--- src/rtl/fetch_unit_if.sv ---
// Instruction-memory request/response bus between the fetch unit and imem.
// The master drives request and address, and the slave returns grant and in-order response data.
interface fetch_unit_if #(
    parameter int IW = 20,
    parameter int AW = 15
);
    logic          imem_req;
    logic [AW-1:0] imem_addr;
    logic          imem_gnt;
    logic          imem_rvalid;
    logic [IW-1:0] imem_rdata;

    modport master (
        output imem_req,
        output imem_addr,
        input  imem_gnt,
        input  imem_rvalid,
        input  imem_rdata
    );

    modport slave (
        input  imem_req,
        input  imem_addr,
        output imem_gnt,
        output imem_rvalid,
        output imem_rdata
    );
endinterface

--- src/rtl/fetch_unit.sv ---
// Fetch stage: issues one instruction fetch at a time to imem and buffers responses in a small FIFO.
// The FIFO feeds Decode. An Execute redirect flushes the FIFO and discards any in-flight response.
module fetch_unit #(
    parameter int          IW       = 20,
    parameter int          AW       = 15,
    parameter int          DEPTH    = 2,
    parameter int unsigned RESET_PC = 0
) (
    input  logic          clk,
    input  logic          reset,
    input  logic          PCSrcE,
    input  logic [AW-1:0] PCTargetE,
    input  logic          StallD,
    fetch_unit_if.master  imem,
    output logic [IW-1:0] InstrD,
    output logic [AW-1:0] PCD,
    output logic [AW-1:0] PCPlus1D,
    output logic          ValidD
);

    localparam int             PW         = $clog2(DEPTH);
    localparam int             CW         = PW + 1;
    localparam logic [CW-1:0]  DEPTH_C    = CW'(DEPTH);
    localparam logic [CW-1:0]  CNT_ZERO   = {CW{1'b0}};
    localparam logic [CW-1:0]  CNT_ONE    = CW'(1);
    localparam logic [PW-1:0]  PTR_ZERO   = {PW{1'b0}};
    localparam logic [PW-1:0]  PTR_ONE    = PW'(1);
    localparam logic [AW-1:0]  PC_ZERO    = {AW{1'b0}};
    localparam logic [AW-1:0]  PC_ONE     = AW'(1);
    localparam logic [AW-1:0]  RESET_PC_C = AW'(RESET_PC);
    localparam logic [IW-1:0]  INSTR_ZERO = {IW{1'b0}};

    typedef enum logic [1:0] {
        S_IDLE = 2'd0,
        S_WAIT = 2'd1,
        S_DROP = 2'd2
    } state_t;

    state_t        state_r;
    state_t        state_nx_s;
    logic [AW-1:0] pcf_r;
    logic [AW-1:0] pend_pc_r;
    logic [CW-1:0] count_r;
    logic [PW-1:0] rd_ptr_r;
    logic [PW-1:0] wr_ptr_r;
    logic [IW-1:0] instr_q_r [DEPTH];
    logic [AW-1:0] pc_q_r    [DEPTH];

    logic req_s;
    logic fire_s;
    logic push_s;
    logic pop_s;
    logic valid_s;

    // FSM state register
    always_ff @(posedge clk or negedge reset) begin
        if (!reset) begin
            state_r <= S_IDLE;
        end else begin
            state_r <= state_nx_s;
        end
    end

    // Next state and request decode; a redirect suppresses new requests and drops queued responses
    always_comb begin
        state_nx_s = state_r;
        req_s      = 1'b0;
        push_s     = 1'b0;
        case (state_r)
            S_IDLE: begin
                if ((count_r < DEPTH_C) && !PCSrcE) begin
                    req_s = 1'b1;
                end else begin
                    req_s = 1'b0;
                end
                if (req_s && imem.imem_gnt) begin
                    state_nx_s = S_WAIT;
                end else begin
                    state_nx_s = S_IDLE;
                end
            end
            S_WAIT: begin
                if (imem.imem_rvalid) begin
                    push_s     = !PCSrcE;
                    state_nx_s = S_IDLE;
                end else if (PCSrcE) begin
                    state_nx_s = S_DROP;
                end else begin
                    state_nx_s = S_WAIT;
                end
            end
            S_DROP: begin
                if (imem.imem_rvalid) begin
                    state_nx_s = S_IDLE;
                end else begin
                    state_nx_s = S_DROP;
                end
            end
            default: begin
                state_nx_s = S_IDLE;
            end
        endcase
    end

    assign fire_s  = req_s && imem.imem_gnt;
    assign valid_s = (count_r != CNT_ZERO);
    assign pop_s   = valid_s && !StallD && !PCSrcE;

    // Fetch PC and the PC of the single outstanding request
    always_ff @(posedge clk or negedge reset) begin
        if (!reset) begin
            pcf_r     <= RESET_PC_C;
            pend_pc_r <= PC_ZERO;
        end else if (PCSrcE) begin
            pcf_r     <= PCTargetE;
        end else if (fire_s) begin
            pcf_r     <= pcf_r + PC_ONE;
            pend_pc_r <= pcf_r;
        end
    end

    // Queue occupancy and pointers; a flush realigns both pointers
    always_ff @(posedge clk or negedge reset) begin
        if (!reset) begin
            count_r  <= CNT_ZERO;
            rd_ptr_r <= PTR_ZERO;
            wr_ptr_r <= PTR_ZERO;
        end else if (PCSrcE) begin
            count_r  <= CNT_ZERO;
            rd_ptr_r <= PTR_ZERO;
            wr_ptr_r <= PTR_ZERO;
        end else begin
            if (push_s) begin
                wr_ptr_r <= wr_ptr_r + PTR_ONE;
            end
            if (pop_s) begin
                rd_ptr_r <= rd_ptr_r + PTR_ONE;
            end
            case ({push_s, pop_s})
                2'b10:   count_r <= count_r + CNT_ONE;
                2'b01:   count_r <= count_r - CNT_ONE;
                default: count_r <= count_r;
            endcase
        end
    end

    // Queue storage
    always_ff @(posedge clk or negedge reset) begin
        if (!reset) begin
            for (int i = 0; i < DEPTH; i++) begin
                instr_q_r[i] <= INSTR_ZERO;
                pc_q_r[i]    <= PC_ZERO;
            end
        end else if (push_s) begin
            instr_q_r[wr_ptr_r] <= imem.imem_rdata;
            pc_q_r[wr_ptr_r]    <= pend_pc_r;
        end
    end

    assign imem.imem_req  = req_s;
    assign imem.imem_addr = pcf_r;

    // Head-of-queue view is read from registers only and is zero when the queue is empty
    assign ValidD   = valid_s;
    assign InstrD   = valid_s ? instr_q_r[rd_ptr_r] : INSTR_ZERO;
    assign PCD      = valid_s ? pc_q_r[rd_ptr_r] : PC_ZERO;
    assign PCPlus1D = valid_s ? (pc_q_r[rd_ptr_r] + PC_ONE) : PC_ZERO;

endmodule

--- src/flat_wrapper.sv ---
// flat-port wrapper written by rule: the top's interface ports become plain ports
module fetch_unit_flat 
#(
    parameter int          IW       = 20,
    parameter int          AW       = 15,
    parameter int          DEPTH    = 2,
    parameter int unsigned RESET_PC = 0
)
  (clk, reset, PCSrcE, PCTargetE, StallD, InstrD, PCD, PCPlus1D, ValidD, imem_imem_req, imem_imem_addr, imem_imem_gnt, imem_imem_rvalid, imem_imem_rdata);
  fetch_unit_if #(.IW(IW), .AW(AW)) imem_i ();
  input  logic clk;
  input  logic reset;
  input  logic PCSrcE;
  input  logic [AW-1:0] PCTargetE;
  input  logic StallD;
  output logic [IW-1:0] InstrD;
  output logic [AW-1:0] PCD;
  output logic [AW-1:0] PCPlus1D;
  output logic ValidD;
  output wire logic [$bits(imem_i.imem_req)-1:0] imem_imem_req;
  output wire logic [$bits(imem_i.imem_addr)-1:0] imem_imem_addr;
  input wire logic [$bits(imem_i.imem_gnt)-1:0] imem_imem_gnt;
  input wire logic [$bits(imem_i.imem_rvalid)-1:0] imem_imem_rvalid;
  input wire logic [$bits(imem_i.imem_rdata)-1:0] imem_imem_rdata;
  assign imem_imem_req = imem_i.imem_req;
  assign imem_imem_addr = imem_i.imem_addr;
  assign imem_i.imem_gnt = imem_imem_gnt;
  assign imem_i.imem_rvalid = imem_imem_rvalid;
  assign imem_i.imem_rdata = imem_imem_rdata;
  fetch_unit #(.IW(IW), .AW(AW), .DEPTH(DEPTH), .RESET_PC(RESET_PC)) u_core (.clk(clk), .reset(reset), .PCSrcE(PCSrcE), .PCTargetE(PCTargetE), .StallD(StallD), .imem(imem_i), .InstrD(InstrD), .PCD(PCD), .PCPlus1D(PCPlus1D), .ValidD(ValidD));
endmodule
--- config.mk ---
export PLATFORM = ihp-sg13g2
export DESIGN_NAME = fetch_unit_flat
export DESIGN_NICKNAME = d
export VERILOG_FILES = /design/src/rtl/fetch_unit_if.sv /design/src/rtl/fetch_unit.sv /design/src/flat_wrapper.sv
export SDC_FILE = /design/constraint.sdc
export NUM_CORES = 1
export LEC_CHECK = 0
export BUFFER_PORTS_ARGS = -buffer_cell sg13g2_buf_2
export CORE_ASPECT_RATIO = 2
export CORE_MARGIN = 22
export CORE_UTILIZATION = 62
export CTS_BUF_LIST = sg13g2_buf_8
export CTS_CLUSTER_DIAMETER = 30
export DETAILED_ROUTE_END_ITERATION = 12
export PLACE_DENSITY = 0.88
export REMOVE_ABC_BUFFERS = 1
export SETUP_SLACK_MARGIN = 0.3
export SLEW_MARGIN = 30
export SYNTH_ARGS = -nofsm -noshare
export SYNTH_HDL_FRONTEND = slang
export SYNTH_SLANG_ARGS = --single-unit
--- constraint.sdc ---
create_clock -name clk -period 1.6 [get_ports clk]
set_input_delay 0.16 -clock clk [delete_from_list [all_inputs] [get_ports clk]]
set_output_delay 0.16 -clock clk [all_outputs]
set_load 0.01 [all_outputs]
; ---- Word-level counts from Yosys, hierarchy flattened
; Cells that the tools add are included.
[totals]
reg_bits = 106
in_bits = 41
out_inout_bits = 67
word_cells = 75
[op_classes]
addsub = 6
n_lt_le_gt_ge = 4
eq_ne = 4
muxes = 33
n_bitwise = 3
n_reduce_logical = 15
[ops]
columns = operator, n
row1 = $mux 15, 8
row2 = $mux 20, 5
row3 = $bwmux 40, 1
row4 = $add 15x1->15 const B, 2
row5 = $bwmux 30, 1
row6 = $demux 20 s1, 1
row7 = $demux 15 s1, 1
row8 = $mux 1, 10
row9 = $mux 2, 4
row10 = $reduce_bool 2->1, 4
row11 = $logic_and 1x1->1, 6
row12 = $pmux 2 s3, 1
row13 = $eq 2x1->1 const B, 2
row14 = $eq 2x2->1 const B, 2
row15 = $ge 2x2->1 const B, 2
row16 = $not 1->2, 2
row17 = $pmux 2 s2, 1
row18 = $reduce_bool 3->1, 1
row19 = $add 1x1->1 const B, 2
row20 = $add 2x1->2 const B, 1
row21 = $logic_not 1->1, 2
row22 = $logic_not 2->1, 1
row23 = $lt 2x1->1 const B, 1
row24 = $lt 2x2->1 const B, 1
row25 = 3 further kinds, 3

; ---- Longest topological paths before layout
; Gate-level depths: netlist of run 1.
[logic_depth]
ltp_word = 8
depth_mapped = 8
depth_no_buf = 5

; ---- Worst setup path after synthesis of run 1
; OpenSTA, ideal clock, no wires.
[synth_path]
path_type = register to output
from = register u_core.rd_ptr_r
to = output port PCPlus1D[12]
arrival_time_ns = 1.031
t_required_ns = 1.440
setup_slack_ns = 0.409
stages_incl_launch_ff = 8
n_path_buf = 2
cell_sequence = dfrbpq_1 buf_8 nand2b_2 or2_1 a221oi_1 buf_4 a21oi_1 nor3_1
[synth_via]
elab_chain_len = 6
[synth_lines]
columns = element, line_no
row1 = from (decl), fetch_unit.sv:44  ; logic [PW-1:0] rd_ptr_r;
row2 = from (signal assigned), fetch_unit.sv:137  ; rd_ptr_r <= rd_ptr_r + PTR_ONE;
row3 = $not 1->2 (not written as such), fetch_unit.sv:167  ; assign PCPlus1D = valid_s ? (pc_q_r[rd_ptr_r] + PC_ONE) : PC_ZERO;
row4 = $mux 15 (not written as such) (3 in series), fetch_unit.sv:167
row5 = $add 15x1->15, fetch_unit.sv:167
row6 = $mux 15, fetch_unit.sv:167
row7 = to (decl), flat_wrapper.sv:18  ; output logic [AW-1:0] PCPlus1D;
; No other way between the ends. The select of a mux whose other input is x is not followed.

; ---- Worst setup path after layout of run 1
[layout_path]
from = register u_core.rd_ptr_r
to = output port PCPlus1D[14]
; Same word-level chain as after synthesis.

==> metrics.cfg, run 1 <==
[status]
outcome=finished with violations
violations=fanout limit, setup timing

[power_and_ir_drop]
internal_power_mw=5.95
clkPwrFrac_pct=19.0
power_frac_seq_pct=64.1
p_sw_mw=1.53
ir_worst_vdd_mv=8.07
combPwrFrac_pct=16.9
cellLeakagePower_nw=314
p_per_area_nw_per_um2=631
p_sw_share_pct=20.4
power_mw=7.48

[sta]
drv_fanout=1
worstMarginPinSlew_ps=236
maxSlewViolCount=0
layout_setup_ws_ps=-20.6
relSlewSlack_pct=90.6
fin_setup_tns_ps=-20.6
period_needed_ps=1620
clock_skew_ps=4.83
hold_viol_final=0
rsz0062_at_grt=true
fmax_mhz=617
fin_crit_sh_pct=101
finalSetupViolations=1

[die]
fp.dieH_um=221
io_pins=108
tap_cells=0
die-area_um2=29400
die-width_um=133
fp.coreArea_um2=15400
start_util_pct=63.6
row_count=46

[detailed_routing]
drt_wl_total_um=20500
drt_iter0_markers=274
drcViolationCount=0
post_drt_wl_per_cell_um=29.5
via_per_inst=6.49
drt_pass1_iterations=4
vias=4514
ant_nets=0

[setup_path]
endpoint_kind=output port
slowest_stage=dfrbpq_2
crit_arrival_ps=1460
worstSetupPathType=reg -> out
startpoint_type=register
worst-path-max-fanout=8
cp_cell_sequence=buf_4 > buf_8 > nand3_1 > a22oi_1 > and3_2 > a21oi_2 > nor3_2 > buf_2
max_stage_delay_ps=250
reg2reg_setup_slack_ps=380
required_ps=1440

[synth]
synth_cells=508
synth_warnings=1
ys_seq_elements=106
ys.flop_type=dfrbpq_1
syn_area_um2=9760
avgSynthCellArea_um2=19.2
yosysSeqAreaShare_pct=53.2
ys_types=35

[cts]
cts_hold_buf=0
cts_max_path_buffers=2
cts.sinks=106
path_clk_slew_ps=30
cts-root-buf=buf_8
cts_buffers=17
clock_latency_ps=230
htree_levels=4
cts_tree=done

[global_routing]
grt_max_degree=17
grt_pass1_vias=4460
grt_usage_pct=9.37
grt_pass1_wl_um=30400
grt_overflow=0
grt_antenna_before_repair=0

[placed_design]
port_buffers=107
dp_slack_ps=124
place_congestion=0.551
dp_hpwl_um=15400

[hold_path]
min_path_type=in -> reg

[layout]
antennaDiodeCount=0
drive_above_1_share_pct=29.3
mostFrequentLayoutCell=buf_2
fin_nets=733
final_cell_mix=126 x buf_2, 101 x dfrbpq_1, 84 x mux2_1
area_growth_pct=21.5

[flow_run]
drv_cap=0

## per-layer routing
| metal | track usage [%] | routed length [µm] |
|---|---|---|
| Metal3 | 11.9 | 7640 |
| Metal4 | 1.06 | 1140 |
| Metal2 | 26.5 | 11700 |
| Metal5 | 0 | 0 |
## power by group through the flow
| stage | registers (mW) | clock network, mW | logic, mW |
|---|---|---|---|
| after global routing | 4.84 | 1.52 | 1.37 |
| after floorplan | 4.71 | 0 | 0.766 |
| after detailed placement | 4.81 | 0 | 1.10 |
| after global placement | 4.77 | 0 | 1.05 |
| final | 4.79 | 1.42 | 1.26 |
| after CTS | 4.78 | 1.43 | 1.17 |
## metrics by stage
stage	cell area (µm²)	utilization, %	cells	hold slack, ps
after floorplan	9350	-	473	216
after global placement	10800	70.4	644	284
after detailed placement	10800	70.4	644	297
after CTS	11600	75.4	684	54.8
after global routing	11900	77.2	696	52.8
final	11900	77.2	696	74.7
## worst max-delay path: cells and delay by family, from the launching register on
family	cells	cell delay, ps
buffers and inverters	3	310
flip-flops	1	250
AO/OA/AOI/OAI	2	240
AND/OR/NAND/NOR	3	430
## kinds of logic (layout without fill, tap and decap cells)
| kind of cell | after synthesis | count (layout) | synth area share (%) |
|---|---|---|---|
| xor+xnor | 9 | 9 | 1.34 |
| buf+inv | 46 | 234 | 4.83 |
| mux | 87 | 87 | 16.2 |
| flops | 106 | 106 | 53.2 |
| simple gates | 180 | 180 | 16.5 |
| compound gates | 80 | 80 | 7.92 |
## state kept, by name, summed over array words and instances, names as in the netlist
name and count:
u_core.state_r 2, u_core.instr_q_r 40, u_core.count_r 2, u_core.wr_ptr_r 1
u_core.imem.imem_addr 15, u_core.pend_pc_r 15, u_core.pc_q_r 30, u_core.rd_ptr_r 1
## worst paths after layout
kind,from,depth (start not counted),end
hold reg to reg,u_core.pend_pc_r[0],2,u_core.pend_pc_r[0]
setup reg to reg,u_core.count_r[1],7,u_core.imem.imem_addr[6]
max in group asynchronous,reset,3,u_core.imem.imem_addr[5]
min in group asynchronous,reset,1,u_core.pc_q_r[9]
setup / recovery,u_core.rd_ptr_r,8,PCPlus1D[14]
hold / removal,imem_imem_rvalid,2,u_core.state_r[1]
## final cells by class
class | instances | area, µm²
multi-input cells | 356 | 4180
clock buffers | 17 | 401
flip-flops and latches | 106 | 5200
clock inverters | 6 | 32.7
inverters | 11 | 61.7
fillers | 599 | 3500
repair buffers | 200 | 1980
## cells in the mapped netlist (4+ instances only)
cell | count | area [µm²]
dfrbpq_1 | 106 | 5190
mux2_1 | 86 | 1560
nand2_1 | 47 | 341
a21oi_1 | 41 | 372
nor2_1 | 26 | 189
nand2b_1 | 25 | 227
o21ai_1 | 22 | 200
nand3_1 | 20 | 181
and2_1 | 16 | 145
buf_1 | 16 | 116
inv_1 | 11 | 59.9
a22oi_1 | 10 | 108
nor2b_1 | 9 | 81.6
buf_2 | 8 | 72.6
nand4_1 | 8 | 87.1
buf_8 | 7 | 165
nor3_1 | 7 | 63.5
and3_1 | 6 | 76.2
xnor2_1 | 6 | 87.1
a21o_1 | 5 | 63.5
buf_4 | 4 | 58.1
## timing repair
| action | CTS | global route |
|---|---|---|
| gates cloned | 0 | 0 |
| endpoints found under the hold margin | 0 | 0 |
| setup endpoints to repair | 95 | 85 |
| gates resized for setup | 48 | 39 |
| pin swaps | 13 | 10 |
| setup buffers | 17 | 12 |
(Power assumes the default switching activity.)
==> run 2, diff against run 1 <==
==> constraint.sdc (replaced) <==
create_clock -name clk -period 1.6 [get_ports clk]
set_input_delay 0.08 -clock clk [delete_from_list [all_inputs] [get_ports clk]]
set_output_delay 0.08 -clock clk [all_outputs]
set_load 0.01 [all_outputs]
==> run 2 against run 1 <==
  * The run ends with fanout limit unresolved
  * Critical path type unchanged
  * Combinational power decreased by 4%
  * Total power fell by 1.1%
  * Via count rose by 0.47%
  * Sequential cell count unchanged
  * Sequential power about the same
  * Utilization shrank 0.65 points
  * Final cell count rose by 0.57%
  * Critical endpoint is now PCPlus1D[11]
  * Highest routed layer is now Metal5
  * Largest power group unchanged
  * Count of clock-buffer cells in the layout unchanged
  * Clock skew up 3.8 ps
==> metrics.cfg, run 2 (same netlist as run 1, synthesis figures left out) <==
[setup_path]
startpoint_type=register  ; unchanged
r2r-start=u_core.state_r[0]  ; was u_core.count_r[1]
crit_arrival_ps=1440  ; was 1460 ps
endpoint_kind=output port  ; unchanged
rr_worst_depth=6  ; was 7
cp-startpoint=u_core.rd_ptr_r  ; unchanged
reg2reg_setup_slack_ps=280  ; was 380 ps
reg2reg_to=u_core.instr_q_r[21]  ; was u_core.imem.imem_addr[6]
endpoint=PCPlus1D[11]  ; was PCPlus1D[14]
worst-path-max-fanout=8  ; unchanged
required_ps=1520  ; was 1440 ps
worstSetupPathType=reg -> out  ; unchanged

[hold_path]
min_path_type=in -> reg  ; unchanged

[sta]
hold_viol_final=0  ; unchanged
finalSetupViolations=0  ; was 1
rsz0062_at_grt=true  ; unchanged
maxSlewViolCount=0  ; unchanged
drv_fanout=1  ; unchanged
fmax_mhz=658  ; was 617 MHz
period_needed_ps=1520  ; was 1620 ps
layout_setup_ws_ps=80.0  ; was -20.6 ps
fin_crit_sh_pct=95.0  ; was 101%
worstMarginPinSlew_ps=245  ; was 236 ps
clock_skew_ps=8.61  ; was 4.83 ps
relSlewSlack_pct=90.2  ; was 90.6%

[die]
fp.coreArea_um2=15400  ; unchanged
row_count=46  ; unchanged
die-area_um2=29400  ; unchanged
die-width_um=133  ; unchanged
tap_cells=0  ; unchanged
fp.dieH_um=221  ; unchanged
io_pins=108  ; unchanged
start_util_pct=63.6  ; unchanged

[detailed_routing]
drt_pass1_iterations=4  ; unchanged
wl_metal2_um=11300  ; was 11700 µm
post_drt_wl_per_cell_um=28.2  ; was 29.5 µm
ant_nets=0  ; unchanged
routed-wl-metal3_um=7290  ; was 7640 µm
drcViolationCount=0  ; unchanged
vias=4535  ; was 4514
drt_iter0_markers=255  ; was 274
via_per_inst=6.48  ; was 6.49
drt_wl_total_um=19700  ; was 20500 µm
route.metal4.wl_um=1190  ; was 1140 µm

[status]
outcome=finished with violations  ; unchanged
violations=fanout limit  ; was fanout limit, setup timing

[placed_design]
port_buffers=107  ; unchanged
dp_hpwl_um=15000  ; was 15400 µm
dp_slack_ps=134  ; was 124 ps
place_congestion=0.556  ; was 0.551

[power_and_ir_drop]
cellLeakagePower_nw=315  ; was 314 nW
ir_worst_vdd_mv=9.87  ; was 8.07 mV
internal_power_mw=5.92  ; was 5.95 mW
p_per_area_nw_per_um2=629  ; was 631 nW/µm²
p_sw_mw=1.48  ; was 1.53 mW
power_frac_seq_pct=64.6  ; was 64.1%
clkPwrFrac_pct=19.0  ; about the same
combPwrFrac_pct=16.4  ; was 16.9%
p_sw_share_pct=20.0  ; was 20.4%
power_mw=7.40  ; was 7.48 mW

[global_routing]
grt_pass1_vias=4262  ; was 4460
grt_max_degree=17  ; unchanged
grt_antenna_before_repair=0  ; unchanged
grt_usage_pct=8.98  ; was 9.37%
grt_pass1_wl_um=29300  ; was 30400 µm
grt_overflow=0  ; unchanged

[layout]
final_cell_mix=124 x buf_2, 103 x dfrbpq_1, 85 x mux2_1  ; was 126 x buf_2, 101 x dfrbpq_1, 84 x mux2_1
drive_above_1_share_pct=25.7  ; was 29.3%
multi_input_area_um2=4140  ; was 4180 µm²
fin_nets=737  ; was 733
area_growth_pct=20.4  ; was 21.5%
regMostFlops=u_core.instr_q_r  ; unchanged
antennaDiodeCount=0  ; unchanged
mostFrequentLayoutCell=buf_2  ; unchanged
fillers=621  ; was 599
reg_top3=u_core.instr_q_r (40), u_core.pc_q_r (30)  ; unchanged
seqCellArea_um2=5200  ; about the same
largest_reg_flops=40  ; unchanged

[flow_run]
drv_cap=0  ; unchanged

[cts]
cts_buffers=17  ; unchanged
path_clk_slew_ps=30  ; about the same
htree_levels=4  ; unchanged
cts-root-buf=buf_8  ; unchanged
cts_max_path_buffers=2  ; unchanged
cts_tree=done  ; unchanged
clock_latency_ps=240  ; was 230 ps
cts.sinks=106  ; unchanged

==> run 2: cell types whose count changed in the layout (fill, tap and decap cells not counted), sizes merged <==
| cell | change |
|---|---|
| buf | +3 |
| dlygate4sd3 | +1 |
==> run 2: power by group through the flow <==
| stage | combinational, mW | clock [mW] | sequential [mW] |
|---|---|---|---|
| 2_1_floorplan | 0.766 | 0 | 4.71 |
| 3_3_place_gp | 1.04 | 0 | 4.77 |
| 3_5_place_dp | 1.09 | 0 | 4.81 |
| 4_1_cts | 1.14 | 1.41 | 4.77 |
| 5_1_grt | 1.32 | 1.49 | 4.84 |
| 6_report | 1.21 | 1.41 | 4.78 |
==> run 2: layout make-up <==
cell class                 count  area share (%)
multi-input combinational    356            35.2
inverter                      11           0.556
clock inverter                 6           0.278
clock buffer                  17            3.41
timing repair buffer         204            16.4
sequential                   106            44.2
==> run 2: timing repair <==
item | CTS | global route
endpoints found under the setup margin | 60 | 74
endpoints found under the hold margin | 1 | 0
pin swaps | 10 | 11
hold buffers | 1 | 0
gates resized for setup | 26 | 30
setup buffers | 10 | 22
==> run 2: stage by stage <==
step | instance area [µm²] | TNS (ps) | utilization, % | hold WS [ps] | cells
floorplan | 9350 | -72580 | - | 136 | 473
global placement | 10800 | 0 | 70.4 | 219 | 644
detailed placement | 10800 | 0 | 70.4 | 225 | 644
CTS | 11400 | 0 | 74.4 | 15.1 | 678
global route | 11800 | -6.74 | 76.5 | 18.7 | 700
finish | 11800 | 0 | 76.5 | 21.5 | 700
==> run 2: how the worst min path moves through the flow <==
| stage | depth (start not counted) | from | to | slack, ps |
|---|---|---|---|---|
| global route | 2 | imem_imem_rdata[8] | u_core.instr_q_r[8] | 20 |
| finish | 3 | PCTargetE[0] | u_core.imem.imem_addr[0] | 20 |
| detailed placement | 2 | imem_imem_rvalid | u_core.state_r[1] | 230 |
| global placement | 2 | imem_imem_rvalid | u_core.state_r[1] | 220 |
| floorplan | 1 | PCSrcE | u_core.count_r[0] | 140 |
| CTS | 3 | PCTargetE[0] | u_core.imem.imem_addr[0] | 20 |
==> run 2: worst max-delay path: stages, from the launching register on <==
cell	delay, ps
dfrbpq_2	240
nand2b_2	150
or2_1	130
a221oi_1	160
buf_4	160
buf_2	90
a21o_1	110
a21oi_1	70
buf_2	100
==> run 2: per-layer routing <==
layer   part of all wire, %  GRT usage (%)
Metal2                   57           25.5
Metal4                  6.0          0.883
Metal3                   37           11.4
Metal5                0.035              0
==> run 3, diff against run 2 <==
- BUFFER_PORTS_ARGS: -buffer_cell sg13g2_buf_2 -> -buffer_cell sg13g2_buf_1
- CORE_MARGIN: 22 -> default
- CORE_UTILIZATION: 62 -> 50
- PLACE_DENSITY: 0.88 -> 0.72
==> run 3 against run 2 <==
  * The flow still finishes with violations (fanout limit)
  * Hold slack got worse by 4.5 ps
  * Worst setup slack improved by 46 ps
  * Combinational power is 4% lower
  * Largest power group unchanged
  * Highest routed layer is now Metal4
==> metrics.cfg, run 3 (same netlist as run 1, synthesis figures left out) <==
[detailed_routing]
drt_pass1_iterations=4  ; unchanged
wl_metal2_um=10800  ; was 11300 µm
route.metal4.wl_um=493  ; was 1190 µm
via_per_inst=6.12  ; was 6.48
routed-wl-metal3_um=7500  ; was 7290 µm
drcViolationCount=0  ; unchanged
routed.top_layer=Metal4  ; was Metal5
drt_iter0_markers=204  ; was 255
ant_nets=0  ; unchanged
vias=4324  ; was 4535
post_drt_wl_per_cell_um=26.6  ; was 28.2 µm
drt_wl_total_um=18800  ; was 19700 µm

[die]
io_pins=108  ; unchanged
row_count=51  ; was 46
die-width_um=134  ; was 133 µm
fp.dieH_um=233  ; was 221 µm
tap_cells=0  ; unchanged
die-area_um2=31100  ; was 29400 µm²
fp.coreArea_um2=19000  ; was 15400 µm²
start_util_pct=51.4  ; was 63.6%

[cts]
cts_buffers=17  ; unchanged
clock_latency_ps=230  ; was 240 ps
path_clk_slew_ps=30  ; about the same
cts_max_path_buffers=2  ; unchanged
cts-root-buf=buf_8  ; unchanged
htree_levels=4  ; unchanged
cts_tree=done  ; unchanged
cts.sinks=106  ; unchanged

[sta]
clock_skew_ps=5.29  ; was 8.61 ps
period_needed_ps=1470  ; was 1520 ps
maxSlewViolCount=0  ; unchanged
rsz0062_at_grt=true  ; unchanged
relSlewSlack_pct=90.3  ; was 90.2%
fmax_mhz=678  ; was 658 MHz
worstMarginPinSlew_ps=244  ; was 245 ps
fin_crit_sh_pct=92.1  ; was 95.0%
finalSetupViolations=0  ; unchanged
drv_fanout=1  ; unchanged
layout_setup_ws_ps=126  ; was 80.0 ps
hold_viol_final=0  ; unchanged
whs_ps=16.9  ; was 21.5 ps
fin_setup_tns_ps=0  ; unchanged

[layout]
antennaDiodeCount=0  ; unchanged
drive_above_1_share_pct=13.4  ; was 25.7%
postLayoutCoreUtil_pct=61.4  ; was 76.5%
area_growth_pct=19.3  ; was 20.4%
fin_nets=744  ; was 737
reg_top3=u_core.instr_q_r (40), u_core.pc_q_r (30)  ; unchanged
mostFrequentLayoutCell=buf_1  ; was buf_2
regMostFlops=u_core.instr_q_r  ; unchanged
final_cell_mix=156 x buf_1, 102 x dfrbpq_1, 85 x mux2_1  ; was 124 x buf_2, 103 x dfrbpq_1, 85 x mux2_1
largest_reg_flops=40  ; unchanged
fillers=985  ; was 621

[global_routing]
grt_pass1_wl_um=29700  ; was 29300 µm
grt_max_degree=17  ; unchanged
grt_usage_pct=8.41  ; was 8.98%
grt_antenna_before_repair=0  ; unchanged
grt_pass1_vias=4424  ; was 4262
grt_overflow=0  ; unchanged

[power_and_ir_drop]
p_sw_mw=1.46  ; was 1.48 mW
power_frac_seq_pct=64.9  ; was 64.6%
ir_worst_vdd_mv=6.09  ; was 9.87 mV
combPwrFrac_pct=15.8  ; was 16.4%
cellLeakagePower_nw=525  ; was 315 nW
p_sw_share_pct=19.9  ; was 20.0%
power_mw=7.35  ; was 7.40 mW
internal_power_mw=5.89  ; was 5.92 mW
p_per_area_nw_per_um2=632  ; was 629 nW/µm²
clkPwrFrac_pct=19.2  ; was 19.0%

[hold_path]
min_path_type=in -> reg  ; unchanged
worstHoldStart=imem_imem_rvalid  ; was PCTargetE[0]

[flow_run]
drv_cap=0  ; unchanged

[setup_path]
worst-path-max-fanout=8  ; unchanged
worstSetupPathType=reg -> out  ; unchanged
endpoint_kind=output port  ; unchanged
required_ps=1520  ; about the same
crit_arrival_ps=1390  ; was 1440 ps
startpoint_type=register  ; unchanged
r2r-start=u_core.state_r[0]  ; unchanged
cp-startpoint=u_core.rd_ptr_r  ; unchanged

[placed_design]
dp_slack_ps=165  ; was 134 ps
dp_hpwl_um=14700  ; was 15000 µm
port_buffers=107  ; unchanged
place_congestion=0.517  ; was 0.556

[status]
violations=fanout limit  ; unchanged
outcome=finished with violations  ; unchanged

-- run 3: final timing paths --
check | endpoint | slack (ps) | depth (start not counted)
max in group asynchronous | u_core.instr_q_r[36] | 920 | 3
min | u_core.state_r[1] | 20 | 2
max reg2reg | u_core.pc_q_r[22] | 380 | 6
min reg2reg | u_core.pend_pc_r[5] | 300 | 2
max | PCPlus1D[11] | 130 | 7
min in group asynchronous | u_core.pend_pc_r[6] | 180 | 1
-- run 3: critical path: stages, from the launching register on --
cell,delay [ps]
dfrbpq_2,240
nand4_1,210
a221oi_1,180
buf_2,150
buf_8,100
nand3_1,80
a21oi_1,90
buf_2,100
-- run 3: final cells by class --
class	instances	area (µm²)	share of cell area, %
flip-flops and latches	106	5200	44.7
multi-input cells	356	4150	35.7
clock inverters	6	32.7	0.281
repair buffers	211	1790	15.4
clock buffers	17	401	3.45
inverters	11	61.7	0.530
-- run 3: routing by layer --
metal	up-vias	global-route usage (%)
Metal5	-	0
Metal4	0	0.278
Metal3	74	11.7
Metal2	2004	22.9
Metal1	2246	-
-- run 3: power by group through the flow --
stage / sequential, mW / clock, mW / combinational (mW)
5_1_grt: 4.83 / 1.54 / 1.28
3_3_place_gp: 4.77 / 0 / 1.02
6_report: 4.77 / 1.41 / 1.16
4_1_cts: 4.77 / 1.44 / 1.13
2_1_floorplan: 4.71 / 0 / 0.766
3_5_place_dp: 4.81 / 0 / 1.07
-- run 3: metrics by stage --
| step | cell area [µm²] | cells |
|---|---|---|
| 4_1_cts | 11400 | 691 |
| 3_5_place_dp | 10700 | 647 |
| 6_report | 11600 | 707 |
| 2_1_floorplan | 9350 | 473 |
| 5_1_grt | 11600 | 707 |
| 3_3_place_gp | 10700 | 647 |
-- run 3: repair_timing --
| action | CTS | global route |
|---|---|---|
| resized for setup | 45 | 23 |
| endpoints found under the setup margin | 92 | 109 |
| hold buffers | 1 | 2 |
| hold endpoints to repair | 1 | 2 |
| pin swaps | 14 | 8 |
| setup buffers | 20 | 14 |
